--- config.mk ---
export PLATFORM = ihp-sg13g2
export DESIGN_NAME = icache
export DESIGN_NICKNAME = d
export VERILOG_FILES = /design/src/rtl/icache_pkg.sv /design/src/rtl/icache_line_array.sv /design/src/rtl/icache.sv
export SDC_FILE = /design/constraint.sdc
export NUM_CORES = 1
export LEC_CHECK = 0
export BUFFER_PORTS_ARGS = -buffer_cell sg13g2_buf_2
export CAP_MARGIN = 10
export CORE_UTILIZATION = 55
export CTS_CLUSTER_DIAMETER = 50
export DETAILED_ROUTE_END_ITERATION = 10
export PLACE_DENSITY_LB_ADDON = 0.08
export SYNTH_ARGS = -nofsm -noshare
export SYNTH_HDL_FRONTEND = slang
export SYNTH_HIERARCHICAL = 1
export SYNTH_SLANG_ARGS = --single-unit
--- constraint.sdc ---
create_clock -name clock -period 2.3 [get_ports clock]
set_input_delay 0.46 -clock clock [delete_from_list [all_inputs] [get_ports clock]]
set_output_delay 0.46 -clock clock [all_outputs]
set_load 0.02 [all_outputs]
--- src/rtl/icache_pkg.sv ---
// Shared types and field widths for the direct-mapped instruction cache.
package icache_pkg;

  localparam int unsigned ADDR_W            = 32;
  localparam int unsigned OFFSET_W          = 4;
  localparam int unsigned WORD_SEL_W        = 2;
  localparam int unsigned BLOCK_ADDR_W      = ADDR_W - OFFSET_W;
  localparam int unsigned DEFAULT_NUM_LINES = 8;

  typedef enum logic [1:0] {
    StIdle,
    StMemRead,
    StUpdate
  } state_e;

endpackage

--- src/rtl/icache_line_array.sv ---
// Tag/valid/data storage: combinational read port, synchronous write port.
module icache_line_array
  import icache_pkg::*;
#(
  parameter int unsigned NUM_LINES = DEFAULT_NUM_LINES,
  parameter int unsigned LINE_BITS = 128,
  parameter int unsigned INDEX_W   = 3,
  parameter int unsigned TAG_W     = 25
) (
  input  logic                 clock,
  input  logic                 reset,
  input  logic [INDEX_W-1:0]   rd_index_i,
  output logic                 rd_valid_o,
  output logic [TAG_W-1:0]     rd_tag_o,
  output logic [LINE_BITS-1:0] rd_data_o,
  input  logic                 wr_en_i,
  input  logic [INDEX_W-1:0]   wr_index_i,
  input  logic [TAG_W-1:0]     wr_tag_i,
  input  logic [LINE_BITS-1:0] wr_data_i
);

  logic [NUM_LINES-1:0] valid_q;
  logic [TAG_W-1:0]     tag_q  [NUM_LINES];
  logic [LINE_BITS-1:0] data_q [NUM_LINES];

  // Only the valid bits are reset; tag and data contents are don't-care until filled.
  always_ff @(posedge clock or posedge reset) begin
    if (reset) begin
      valid_q <= '0;
    end else if (wr_en_i) begin
      valid_q[wr_index_i] <= 1'b1;
    end
  end

  always_ff @(posedge clock) begin
    if (wr_en_i) begin
      tag_q[wr_index_i]  <= wr_tag_i;
      data_q[wr_index_i] <= wr_data_i;
    end
  end

  assign rd_valid_o = valid_q[rd_index_i];
  assign rd_tag_o   = tag_q[rd_index_i];
  assign rd_data_o  = data_q[rd_index_i];

endmodule

--- src/rtl/icache.sv ---
// Direct-mapped, read-only instruction cache with a three-state block fill FSM.
module icache
  import icache_pkg::*;
#(
  parameter int unsigned NUM_LINES = DEFAULT_NUM_LINES,
  parameter int unsigned LINE_BITS = 128
) (
  input  logic                    clock,
  input  logic                    reset,
  input  logic                    cpu_read,
  input  logic [ADDR_W-1:0]       cpu_address,
  output logic [31:0]             cpu_instruction,
  output logic                    cpu_busywait,
  output logic                    mem_read,
  output logic [BLOCK_ADDR_W-1:0] mem_address,
  input  logic [LINE_BITS-1:0]    mem_readdata,
  input  logic                    mem_busywait
);

  localparam int unsigned IndexW = $clog2(NUM_LINES);
  localparam int unsigned TagW   = ADDR_W - OFFSET_W - IndexW;

  state_e                  state_q;
  logic [BLOCK_ADDR_W-1:0] fill_addr_q;
  logic                    mem_read_q;

  logic [WORD_SEL_W-1:0] word_sel;
  logic [IndexW-1:0]     rd_index;
  logic [TagW-1:0]       req_tag;
  logic                  line_valid;
  logic [TagW-1:0]       line_tag;
  logic [LINE_BITS-1:0]  line_data;
  logic                  hit;
  logic                  unused_addr_bits;

  assign word_sel         = cpu_address[OFFSET_W-1 -: WORD_SEL_W];
  assign rd_index         = cpu_address[OFFSET_W +: IndexW];
  assign req_tag          = cpu_address[ADDR_W-1 -: TagW];
  assign unused_addr_bits = ^cpu_address[OFFSET_W-WORD_SEL_W-1:0];

  icache_line_array #(
    .NUM_LINES (NUM_LINES),
    .LINE_BITS (LINE_BITS),
    .INDEX_W   (IndexW),
    .TAG_W     (TagW)
  ) u_line_array (
    .clock      (clock),
    .reset      (reset),
    .rd_index_i (rd_index),
    .rd_valid_o (line_valid),
    .rd_tag_o   (line_tag),
    .rd_data_o  (line_data),
    .wr_en_i    (state_q == StUpdate),
    .wr_index_i (fill_addr_q[IndexW-1:0]),
    .wr_tag_i   (fill_addr_q[BLOCK_ADDR_W-1 -: TagW]),
    .wr_data_i  (mem_readdata)
  );

  // Hits are only honoured in idle so a line is never read while it is being refilled.
  assign hit = (state_q == StIdle) && line_valid && (line_tag == req_tag);

  always_comb begin
    cpu_instruction = '0;
    if (hit) begin
      cpu_instruction = line_data[{word_sel, 5'b0} +: 32];
    end
  end

  assign cpu_busywait = cpu_read && !hit;
  assign mem_read     = mem_read_q;
  assign mem_address  = fill_addr_q;

  always_ff @(posedge clock or posedge reset) begin
    if (reset) begin
      state_q     <= StIdle;
      fill_addr_q <= '0;
      mem_read_q  <= 1'b0;
    end else begin
      unique case (state_q)
        StIdle: begin
          if (cpu_read && !hit) begin
            state_q     <= StMemRead;
            fill_addr_q <= cpu_address[ADDR_W-1:OFFSET_W];
            mem_read_q  <= 1'b1;
          end
        end
        StMemRead: begin
          if (!mem_busywait) begin
            state_q    <= StUpdate;
            mem_read_q <= 1'b0;
          end
        end
        StUpdate: begin
          state_q <= StIdle;
        end
        default: begin
          state_q    <= StIdle;
          mem_read_q <= 1'b0;
        end
      endcase
    end
  end

endmodule

; Yosys cells after proc, flatten, opt, wreduce, memory -nomap -nowiden
; Memories as Yosys holds them, arrays and structs flattened.
; Cells that the tools add are included.
[totals]
mem_bits_rw = 1224
out_inout_bits = 62
in_bits = 164
n_memories = 2
ff_bits = 39
[memory_table]
columns = memory, depth, width, read_ports, rd_ports_with_merged_regs, wr, line
row1 = u_line_array.data_q, 8, 128, 1, 0, 1, icache_line_array.sv:24  ; logic [LINE_BITS-1:0] data_q [NUM_LINES];
row2 = u_line_array.tag_q, 8, 25, 1, 0, 1, icache_line_array.sv:23  ; logic [TAG_W-1:0] tag_q [NUM_LINES];
[classes]
bitwise = 2
order_cmp = 3
n_mux = 13
eq_ne = 5
shifts = 1
n_reduce_logical = 9
[op_table]
columns = operator, count
row1 = 128-bit by 8-bit indexed part select with 32-bit output, 1
row2 = 32-bit two-way mux, 1
row3 = 25-bit equality test, 1
row4 = "3-bit by 4-bit less-than comparator with 1-bit output, second input constant", 2
row5 = 8-bit OR, 1
row6 = 1-bit two-way mux, 6
row7 = 1-bit logical AND, 4
row8 = 2-bit two-way mux, 2
row9 = "2-bit inequality test, second input constant", 2
row10 = 2-bit case mux with 2 select lines, 1
row11 = 2-bit AND reduction, 2
row12 = 1-bit binary-select mux with 3-bit select, 1
row13 = 1-bit demux with 3-bit select, 1
row14 = "3-bit by 1-bit greater-or-equal comparator with 1-bit output, second input constant", 1
row15 = 1-bit case mux with 3 select lines, 1
row16 = 3-bit AND reduction, 1
row17 = "2-bit by 1-bit equality test with 1-bit output, second input constant", 1
row18 = "2-bit equality test, second input constant", 1
row19 = 2-bit logical NOT, 1
row20 = 1-bit logical NOT, 1
row21 = 1-bit NOT, 1

; Logic depth before layout (Yosys ltp)
; Gate-level depths: netlist of the first run.
[depth]
ltp_word = 8
depth_mapped = 11
mapped_depth_nobuf = 7

; Cells and area by module
; Netlist of the first run, hierarchy kept.
[by_module_without_submodules]
columns = module, seq_area_each_um2, cells_each, instances, area_each_um2
row1 = icache_line_array, 60354.2, 3329, 1, 103248.4
row2 = icache, 1518.7, 185, 1, 4291.1

; Worst setup path before layout of the first run
; Ideal clock, no wire load.
[synth_timing]
kind = input to output
start = in cpu_address[6]
end = out cpu_instruction[10]
t_arrival_ns = 1.988
path_slack_ns = -0.148
stages = 11
required_time_ns = 1.840
cell_sequence = buf_8 > buf_8 > buf_4 > mux4_1 > mux2_1 > xnor2_1 > nand4_1 > nor4_2 > nand2_2 > buf_1 > nor2b_1
[synth_between]
elab_cells_between_ends = 9
cone_classes = eq/ne (1) / shift (1) / mux (3) / reduce/logical (2) / memory (2)
[synth_rtl]
columns = element, line
row1 = from (decl), icache.sv:11  ; input logic [ADDR_W-1:0] cpu_address,
row2 = memory 8 x 25 bit, -
row3 = via line_tag[9], icache.sv:31  ; logic [TagW-1:0] line_tag;
row4 = 25-bit equality test, icache.sv:60  ; assign hit = (state_q == StIdle) && line_valid && (line_tag == req_tag);
row5 = 1-bit logical AND, icache.sv:60
row6 = 32-bit two-way mux, icache.sv:64  ; if (hit) begin
row7 = to (decl), icache.sv:12  ; output logic [31:0] cpu_instruction,
; The timed path passes the listed nets, and every way through them passes these cells. The select of a mux whose other input is x is not followed.

; Final worst setup path of the first run
[layout_timing]
start = in cpu_address[6]
end = out cpu_instruction[28]
[layout_between]
elab_cells_between_ends = 9
cone_classes = eq/ne (1) / shift (1) / mux (3) / reduce/logical (2) / memory (2)
[layout_rtl]
columns = element, line
row1 = memory 8 x 128 bit, -
row2 = via line_data[124], icache.sv:32  ; logic [LINE_BITS-1:0] line_data;
row3 = 128-bit by 8-bit indexed part select with 32-bit output, icache.sv:65  ; cpu_instruction = line_data[{word_sel, 5'b0} +: 32];
row4 = 32-bit two-way mux, icache.sv:64
; The timed path passes the listed nets, and every way through them passes these cells. The select of a mux whose other input is x is not followed.

==> results of run 1 <==
per-layer routing:
metal,GRT usage [%],wire [µm]
Metal4,0.0765,1490
Metal3,18.6,91100
Metal5,0,57
Metal2,26.9,108000
through the flow:
stage | utilization (%) | power (µW) | instances | hold WS [ns] | area [µm²]
6_report | 67.4 | 84200 | 5397 | 0.171 | 131000
5_1_grt | 67.4 | 87100 | 5397 | 0.0805 | 131000
4_1_cts | 67.3 | 84500 | 5394 | 0.0698 | 130000
3_5_place_dp | 60.8 | 60700 | 5044 | 0.278 | 118000
3_3_place_gp | 60.8 | 60300 | 5044 | 0.273 | 118000
2_1_floorplan | - | 56700 | 4737 | 0.263 | 117000
layout by cell type, fill, tap and decap left out, types with 3 or more instances in the layout:
| cell | count |
|---|---|
| dfrbpq_2 | 4 |
| nor4_2 | 3 |
| or2_1 | 6 |
| xnor2_1 | 13 |
| buf_4 | 57 |
| buf_16 | 258 |
| mux2_1 | 1406 |
| buf_1 | 252 |
| nor2b_1 | 4 |
| inv_1 | 42 |
| inv_4 | 13 |
| mux4_1 | 340 |
| nor2_2 | 5 |
| buf_8 | 95 |
| dfrbpq_1 | 1259 |
| xor2_1 | 12 |
| buf_2 | 319 |
| tiehi | 1224 |
| inv_2 | 27 |
| nor2b_2 | 30 |
| nand2b_1 | 8 |
| nand4_1 | 3 |
final cells by class:
class                           instances  area [µm²]
Fill cell                            8069       63100
Sequential cell                      1263       61900
Multi-Input combinational cell       1846       39700
Clock buffer                          266       11600
Tie cell                             1224        8880
Timing Repair Buffer                  715        7910
Clock inverter                         79         550
Inverter                                3        16.3
Antenna cell                            1        5.44
sequential cells by signal (all words and copies together) (netlist names):
register and count:
u_line_array/valid_q 8, mem_address 28, u_line_array/tag_q 200, u_line_array/data_q 1024, mem_read 1, state_q 2
power groups by stage:
stage	sequential, µW	combinational (µW)	clock, µW
finish	47200	13300	23800
detailed placement	47500	13200	0
floorplan	46100	10600	0
global placement	47400	12900	0
global route	48000	14300	24700
CTS	47300	13400	23800
Yosys cell counts (5+ instances only):
cell / number
dfrbpq_1: 1263
nor2b_1: 34
mux2_1: 1406
mux4_1: 340
nand2b_1: 8
buf_2: 36
buf_1: 164
buf_4: 53
buf_16: 14
buf_8: 134
xor2_1: 12
nor2_2: 5
or2_1: 6
xnor2_1: 13
critical path, stage by stage:
cell and delay [ns]:
buf_16 0.07, buf_16 0.08, buf_8 0.08, buf_2 0.17
buf_2 0.14, buf_1 0.14, mux4_1 0.25, mux2_1 0.21
mux4_1 0.31, nor2b_2 0.12, buf_2 0.10
final timing paths:
kind | from | endpoint | slack, ns
hold / removal | mem_busywait | state_q[1] | 0.17
max in group asynchronous | reset | mem_address[19] | 1.47
setup reg to reg | state_q[1] | u_line_array/data_q[6][79] | 0.46
hold reg to reg | u_line_array/valid_q[0] | u_line_array/valid_q[0] | 0.29
setup / recovery | cpu_address[6] | cpu_instruction[28] | -0.31
min in group asynchronous | reset | mem_address[8] | 0.48
cell families (layout without fill, tap and decap cells):
| group | Yosys count | in the layout |
|---|---|---|
| compound gates | 2 | 2 |
| buf+inv | 404 | 1063 |
| flops | 1263 | 1263 |
| mux | 1746 | 1746 |
| xor+xnor | 25 | 25 |
| other cells | 1 | 1225 |
| simple gates | 73 | 73 |
timing repair:
action,in CTS,in global routing
setup buffers,5,2
resized for setup,36,14
pin swaps,9,10
endpoints found under the setup margin,33,33
==> reports/qor_table.md, run 1 <==
| Item | Reported |
|:---|:---|
| Lkg Pwr | 5.06 µW |
| Growth of design area from synthesis to finish | 21.4% |
| Max-cap violation count | 0 |
| HP Class | in -> reg |
| Hold-critical path depth | 2 |
| Pins over their fanout limit | 1 |
| Share of power burned in the clock network | 28.2% |
| Power spent charging and discharging nets | 15,500 µW |
| Final worst setup slack | -0.313 ns |
| Clock input transition at the sequential cells of the worst setup and hold paths | 0.02 ns |
| Synth Instances | 3,514 |
| Sequential area share after synthesis | 57.5% |
| Violated checks | max-fanout violations, negative setup slack |
| Synth warnings | 4 |
| Grt ovf | 0 |
| Post-detailed-route DRC marker count | 0 |
| Starting Density | 55.5% |
| Final setup vio count | 33 |
| Number of port buffers | 223 |
| Number of hold violations in the final report | 0 |
| Portion of the clock cycle consumed by the worst path in the final layout | 114% |
| Fraction of power consumed by combinational cells | 15.8% |
| Library cells used by synthesis | 30 |
| Outcome | complete, but fails checks |
| Area share of the largest cell type after synthesis | 57.5% |
| Net Sw Frac | 18.4% |
| Wire length of the first global-routing pass | 293 mm |
| Estimated wirelength of the detail-placed design | 151 mm |
| XOR/XNOR share of the synthesized area | 0.337% |
| Number of buffers on the longest clock path | 4 |
| Fraction of power consumed by sequential logic | 56.0% |
| Maximum number of pins on one net before global-route repair | 17 |
| Number of top-level design ports | 226 |
| Die Span X | 477 µm |
| Final period demand of the worst path | 2.61 ns |
| #FFs+latches synth | 1,263 |
| Post-synthesis compound-gate area fraction | 0.0219% |
| Most area-hungry cell type in the Yosys netlist | dfrbpq_1 |
| Path type of the worst setup path | in -> out |
| First-pass iteration count of the detailed router | 4 |
| CTS H-tree lvls | 5 |
| Total number of nets in the final design | 5,453 |
| Transition at the pin with the smallest max-transition slack | 0.498 ns |
| Synth area leaders | dfrbpq_1 (58%), mux2_1 (24%), mux4_1 (12%) |
| Pwr Density | 645 mW/mm² |
| Antenna violations before repair | 6 |
| Average wire length per cell after detail routing | 37.2 µm |
| Floorplan core area | 0.194 mm² |
| Post-route ant nets | 0 |
| Cell Rows | 116 |
| Share of layout cells above drive strength 1 | 15.1% |
| Category of the worst setup path launch point | primary input |
| Floorplan die height | 477 µm |
| Maximum resistive drop on vdd | 0.0111 V |
| Total die area | 0.228 mm² |
| Multiplexer fraction of the synthesized cell area | 35.8% |
| Total via count after detailed routing | 31,700 |
| Data required time at the worst endpoint | 1.84 ns |
| Aggregate negative setup slack | -9.02 ns |
| Tightest slew margin relative to the limit | 80.1% |
| RePlAce Congestion | 0.498 |
| Clock buffers created by TritonCTS | 236 |
| Vias in the first global route | 35,900 |
| Critical Path Sink Type | primary output |
| Post-Syn Area per Cell | 30.6 µm² |
| Max FO, Critical Path | 7 |
| Main combinational cell family by area after synthesis | multiplexers |
| All-Layer GR Usage | 11.2% |
| Commonest register cell after synthesis | dfrbpq_1 |
| Maximum operating frequency | 383 MHz |
| Final Max Slew Viols | 0 |
| Netlist area before placement | 0.108 mm² |
| Length in cells of the worst reg-to-reg path | 6 |
| P_int | 68,700 µW |
| Number of design-rule violations left by the first detailed-router iteration | 1,337 |
| CTS tree | built |
| Clock Latency Late Sink | 0.43 ns |
| TAP cells | 0 |
| Worst setup slack before clock tree synthesis | -0.619 ns |
| Worst Path Arrival | 2.15 ns |
| Final WL | 201 mm |
| Via count normalized by instance count | 5.88 |
| Clk Tree Root Cell | buf_16 |
| Max Clock Skew | 0.00913 ns |
| RSZ-0062 raised after global routing | true |
| Simple-Gate Fraction of Synth Area | 0.660% |
| Sink Count | 1,263 |
| Post-CTS Hold Fix Bufs | 0 |
Power figures use the tool's default switching activity.
==> run 2, diff against run 1 <==
Settings changed: CORE_UTILIZATION 55 to 65.
Clock period 2.3 ns to 3.19 ns, I/O delays scaled along.
==> run 2 against run 1 <==
The run ends with max-fanout violations unresolved. Sequential cell count did not move. Combinational power down 26%. Total power fell by 28%. Critical path type unchanged. Worst setup slack better by 0.41 ns. Cell area down 1.1%. Register-to-register slack improved by 0.09 ns. Clock skew rose by 0.0011 ns. Via count rose by 1.3%. Largest power group unchanged. Count of clock-buffer cells in the layout down 3. Die area is 14% lower. Sequential share of layout area grew 0.53 points.
==> reports/qor_table.md, run 2 (synthesis results as in run 1) <==
| Item | Reported |
|:---|:---|
| Clock buffers created by TritonCTS | 228 |
| Clock Latency Late Sink | 0.43 ns |
| All-Layer GR Usage | 13.0% |
| Number of flip-flops in the largest register | 1,024 |
| P_int | 49,400 µW |
| Vias in the first global route | 35,900 |
| Outcome | complete, but fails checks |
| Portion of the clock cycle consumed by the worst path in the final layout | 97.1% |
| Maximum resistive drop on vdd | 0.00554 V |
| Sink Count | 1,263 |
| Final WL | 199 mm |
| Worst Path Arrival | 2.46 ns |
| Metal2 routing resource usage after global routing | 30.9% |
| HP Class | reg -> reg |
| Net Sw Frac | 18.7% |
| Category of the worst setup path launch point | primary input |
| Share of layout cells above drive strength 1 | 12.5% |
| Max-cap violation count | 0 |
| Critical Path, Cell by Cell | buf_16 -> buf_2 -> buf_8 -> buf_2 -> buf_2 -> mux4_1 -> mux2_1 -> mux4_1 -> nor2b_2 -> buf_2 -> buf_2 |
| Share of power burned in the clock network | 27.8% |
| Final period demand of the worst path | 3.10 ns |
| Grt ovf | 0 |
| Buffers and inverters on the worst path | 7 |
| Transition at the pin with the smallest max-transition slack | 0.460 ns |
| Pins over their fanout limit | 1 |
| Aggregate negative setup slack | 0 ns |
| Max FO, Critical Path | 8 |
| Maximum operating frequency | 323 MHz |
| Metal4 track demand over resource in global routing | 0.324% |
| Power spent charging and discharging nets | 11,300 µW |
| Post-detailed-route DRC marker count | 0 |
| Via count normalized by instance count | 5.97 |
| Largest Register | u_line_array/data_q |
| Cell Rows | 107 |
| Most used cells in the layout excluding fill and tap cells | mux2_1 (1,405), dfrbpq_1 (1,263), tiehi (1,224) |
| Die Span X | 442 µm |
| Violated checks | max-fanout violations |
| Total die area | 0.195 mm² |
| TAP cells | 0 |
| Number of port buffers | 223 |
| Pwr Density | 471 mW/mm² |
| Most Used Layer, Global Route | Metal2 |
| CTS H-tree lvls | 5 |
| Worst setup slack before clock tree synthesis | -0.0244 ns |
| Number of buffers on the longest clock path | 4 |
| RSZ-0062 raised after global routing | false |
| Floorplan core area | 0.164 mm² |
| Metal3 capacity usage during global routing | 21.4% |
| Estimated wirelength of the detail-placed design | 148 mm |
| FF-to-FF setup slack | 0.55 ns |
| Worst Hold Slack | 0.283 ns |
| Total number of nets in the final design | 5,446 |
| Final worst setup slack | 0.0936 ns |
| Tightest slew margin relative to the limit | 81.7% |
| Number of hold violations in the final report | 0 |
| Fraction of power consumed by sequential logic | 56.1% |
| Maximum number of pins on one net before global-route repair | 17 |
| Average wire length per cell after detail routing | 37.0 µm |
| RePlAce Congestion | 0.484 |
| Starting Density | 65.5% |
| Number of design-rule violations left by the first detailed-router iteration | 1,444 |
| Number of top-level design ports | 226 |
| Lkg Pwr | 3.34 µW |
| Total inserted antenna cells | 0 |
| Max Clock Skew | 0.0102 ns |
| Antenna violations before repair | 7 |
| Fin util | 78.6% |
| Largest stage delay, worst path | 0.30 ns |
| Crit path max-delay cell type | mux4_1 |
| Clock input transition at the sequential cells of the worst setup and hold paths | 0.02 ns |
| Post-route ant nets | 0 |
| Growth of design area from synthesis to finish | 20.0% |
| Final Max Slew Viols | 0 |
| Cell occurring most often along the worst timing path | buf_2 |
| CTS tree | built |
| Commonest non-fill, non-tap cell in the layout | mux2_1 |
| Total via count after detailed routing | 32,100 |
| Path type of the worst setup path | in -> out |
| Final setup vio count | 0 |
| First-pass iteration count of the detailed router | 5 |
| Clk Tree Root Cell | buf_16 |
| Critical Path Sink Type | primary output |
| Data required time at the worst endpoint | 2.55 ns |
| Wire length of the first global-routing pass | 292 mm |
| Floorplan die height | 442 µm |
| Cell family with most CP delay | buffers and inverters |
| Fraction of power consumed by combinational cells | 16.1% |
==> run 2: cell count changes in the layout (fill, tap and decap cells not counted), sizes merged <==
| cell | before | now |
|---|---|---|
| buf | 981 | 979 |
| antennanp | 1 | 0 |
| inv | 82 | 67 |
==> run 2: final cells by class <==
cell class	instances	area, µm²
Sequential cell	1263	61900
Multi-Input combinational cell	1846	39600
Fill cell	5502	35200
Clock buffer	263	11500
Tie cell	1224	8880
Timing Repair Buffer	716	6750
Clock inverter	64	412
Inverter	3	16.3
==> run 2: path summary, 6_finish.rpt <==
path	startpoint	endpoint	depth (start not counted)
worst max-delay path	cpu_address[6]	cpu_instruction[31]	11
worst min-delay path	u_line_array/valid_q[7]	u_line_array/valid_q[7]	1
worst max register to register	u_line_array/tag_q[1][1]	mem_address[26]	23
worst min register to register	u_line_array/valid_q[7]	u_line_array/valid_q[7]	1
max in group asynchronous	reset	mem_address[25]	4
min in group asynchronous	reset	mem_address[4]	2
==> run 2: through the flow <==
step | instance area [µm²] | cells | total power, µW
final | 129000 | 5379 | 60700
after global routing | 129000 | 5379 | 62600
after CTS | 129000 | 5370 | 60700
after detailed placement | 116000 | 5025 | 43700
after global placement | 116000 | 5025 | 43300
after floorplan | 116000 | 4737 | 40800
==> run 2: power by group through the flow <==
stage	clock [µW]	combinational (µW)	sequential, µW
after floorplan	0	7590	33200
after global placement	0	9340	34000
after detailed placement	0	9550	34200
after CTS	16900	9720	34100
after global routing	17500	10500	34600
final	16900	9800	34100
==> run 2: repair_timing <==
action	CTS	global route
hold buffers	0	0
endpoints found under the setup margin	30	61
setup buffers	18	15
pin swaps	6	12
gates resized for setup	9	45
==> run 2: routing by layer <==
layer	routed length, µm	vias to the layer above
Metal5	327	-
Metal4	2780	20
Metal2	106000	15000
Metal3	89500	267
Metal1	-	16800
==> run 3, diff against run 2 <==
Settings changed: CELL_PAD_IN_SITES_DETAIL_PLACEMENT from default to 1, CELL_PAD_IN_SITES_GLOBAL_PLACEMENT from default to 1, CORE_UTILIZATION 65 to 58.
==> run 3 against run 2 <==
The run still ends with max-fanout violations unresolved. Sequential power about the same. Maximum frequency shrank 2.1%. Via count is 1.4% higher. Wire length grew 8.1%. Largest power group unchanged. Die area up 11%. Register-to-register slack better by 0.56 ns. Final cell count decreased by 0.52%. Critical path depth increased by 4. Utilization decreased by 8.4 points.
==> reports/qor_table.md, run 3 (synthesis results as in run 1) <==
| Item | Reported |
|:---|:---|
| Max-cap violation count | 0 |
| Transition at the pin with the smallest max-transition slack | 0.443 ns |
| Number of buffers on the longest clock path | 4 |
| Final worst setup slack | 0.0256 ns |
| Largest stage delay, worst path | 0.24 ns |
| Portion of the clock cycle consumed by the worst path in the final layout | 99.2% |
| Tightest slew margin relative to the limit | 82.3% |
| Category of the worst setup path launch point | primary input |
| Worst setup slack before clock tree synthesis | -0.0384 ns |
| Via count normalized by instance count | 6.09 |
| First-pass iteration count of the detailed router | 4 |
| FF-to-FF setup slack | 1.11 ns |
| Critical register-to-register path endpoint | u_line_array/data_q[3][9] |
| Antenna violations before repair | 10 |
| Lkg Pwr | 4.02 µW |
| Start of the worst register-to-register path | state_q[1] |
| Total die area | 0.217 mm² |
| Sink Count | 1,263 |
| RSZ-0062 raised after global routing | true |
| Vias in the first global route | 37,000 |
| Worst Path Arrival | 2.53 ns |
| Final WL | 215 mm |
| All-Layer GR Usage | 12.7% |
| Largest Register | u_line_array/data_q |
| Cell Rows | 113 |
| Number of top-level design ports | 226 |
| Hold-critical path depth | 1 |
| Hold_sp | u_line_array/valid_q[2] |
| Critical Path, Cell by Cell | buf_16 -> buf_16 -> buf_16 -> mux4_1 -> mux2_1 -> xnor2_1 -> nand4_1 -> nor4_2 -> nand2_2 -> buf_16 -> buf_1 -> buf_8 -> buf_1 -> nor2b_2 -> buf_8 |
| Growth of design area from synthesis to finish | 19.8% |
| Grt ovf | 0 |
| Total instance count after detailed placement | 5,003 |
| Post-CTS Hold Fix Bufs | 0 |
| Data required time at the worst endpoint | 2.55 ns |
| Buffers and inverters on the worst path | 8 |
| Commonest non-fill, non-tap cell in the layout | mux2_1 |
| Final period demand of the worst path | 3.16 ns |
| Pins over their fanout limit | 1 |
| Aggregate negative setup slack | 0 ns |
| Maximum number of pins on one net before global-route repair | 17 |
| Floorplan die height | 466 µm |
| CTS tree | built |
| Clock buffers created by TritonCTS | 235 |
| Total via count after detailed routing | 32,600 |
| Path type of the worst setup path | in -> out |
| Number of port buffers | 223 |
| RePlAce Congestion | 0.483 |
| Violated checks | max-fanout violations |
| Starting Density | 58.5% |
| Estimated wirelength of the detail-placed design | 156 mm |
| Average wire length per cell after detail routing | 40.1 µm |
| Most used cells in the layout excluding fill and tap cells | mux2_1 (1,405), dfrbpq_1 (1,263), tiehi (1,224) |
| Pwr Density | 473 mW/mm² |
| Total inserted antenna cells | 0 |
| Post-route ant nets | 0 |
| Clock Latency Late Sink | 0.43 ns |
| Share of layout cells above drive strength 1 | 12.5% |
| Cell occurring most often along the worst timing path | buf_16 |
| Final setup vio count | 0 |
| TAP cells | 0 |
| Length in cells of the worst reg-to-reg path | 7 |
| Final Max Slew Viols | 0 |
| Maximum operating frequency | 316 MHz |
| Total number of nets in the final design | 5,410 |
| Launching instance or port of the critical path | cpu_address[6] |
| Post-layout instance count excluding filler cells | 5,351 |
| Number of flip-flops in the largest register | 1,024 |
| Number of design-rule violations left by the first detailed-router iteration | 1,482 |
| Worst Hold Slack | 0.288 ns |
| Cell family with most CP delay | simple AND/OR/NAND/NOR gates |
| Die Span X | 466 µm |
| Clock input transition at the sequential cells of the worst setup and hold paths | 0.02 ns |
| Critical Path Sink Type | primary output |
| HP Class | reg -> reg |
| Clk Tree Root Cell | buf_16 |
| Count of cell instances traversed by the critical path | 15 |
| Maximum resistive drop on vdd | 0.00782 V |
| Number of hold violations in the final report | 0 |
| Post-detailed-route DRC marker count | 0 |
| CTS H-tree lvls | 5 |
| Outcome | complete, but fails checks |
| Wire length of the first global-routing pass | 314 mm |
| Floorplan core area | 0.184 mm² |
| Max Clock Skew | 0.00693 ns |
| Endpoint, Worst Hold | u_line_array/valid_q[2] |
| Max FO, Critical Path | 6 |
| Crit path max-delay cell type | nand4_1 |
==> run 3: cell count changes in the layout (fill, tap and decap cells not counted) <==
cell	delta
buf_16	+4
inv_4	+13
inv_2	+10
and3_1	-1
buf_4	+9
and3_2	+1
buf_2	-17
buf_1	-31
nor2b_1	+6
inv_1	-2
nor2b_2	-6
buf_8	-14
==> run 3: worst max path at each step <==
stage                                     end  slack, ns
after floorplan           cpu_instruction[10]       0.39
after global placement    cpu_instruction[12]      -0.03
after detailed placement   cpu_instruction[1]      -0.04
after CTS                 cpu_instruction[27]      -0.01
after global routing      cpu_instruction[12]      -0.08
final                     cpu_instruction[12]       0.03
==> run 3: report_power, final <==
part	switching, µW	internal [µW]	total (µW)
Clock	5420	11600	17000
Combinational	3560	6240	9800
Sequential	2680	31500	34200
==> run 3: what timing repair did <==
item / 4_1_cts / 5_1_grt
setup buffers: 3 / 4
pin swaps: 5 / 8
endpoints found under the setup margin: 23 / 31
gates resized for setup: 28 / 11
==> run 3: stage by stage <==
stage	cell area, µm²	total power, µW	utilization [%]
3_5_place_dp	116000	43900	63.3
3_3_place_gp	116000	43300	63.3
2_1_floorplan	116000	40800	-
5_1_grt	129000	62900	70.1
4_1_cts	129000	61100	70.0
6_report	129000	61000	70.1
==> run 3: routing by layer <==
metal / GRT usage [%] / vias up / wire [µm]
Metal3: 19.8 / 230 / 92100
Metal1: - / 16800 / -
Metal5: 0 / - / 177
Metal4: 0.163 / 18 / 2210
Metal2: 31.9 / 15600 / 120000
==> run 3: final cells by class <==
type	count	area (µm²)
fillers	8938	54900
tie cells	1224	8880
flip-flops and latches	1263	61900
inverters	3	16.3
clock inverters	85	615
repair buffers	673	6450
multi-input cells	1846	39600
clock buffers	257	11400
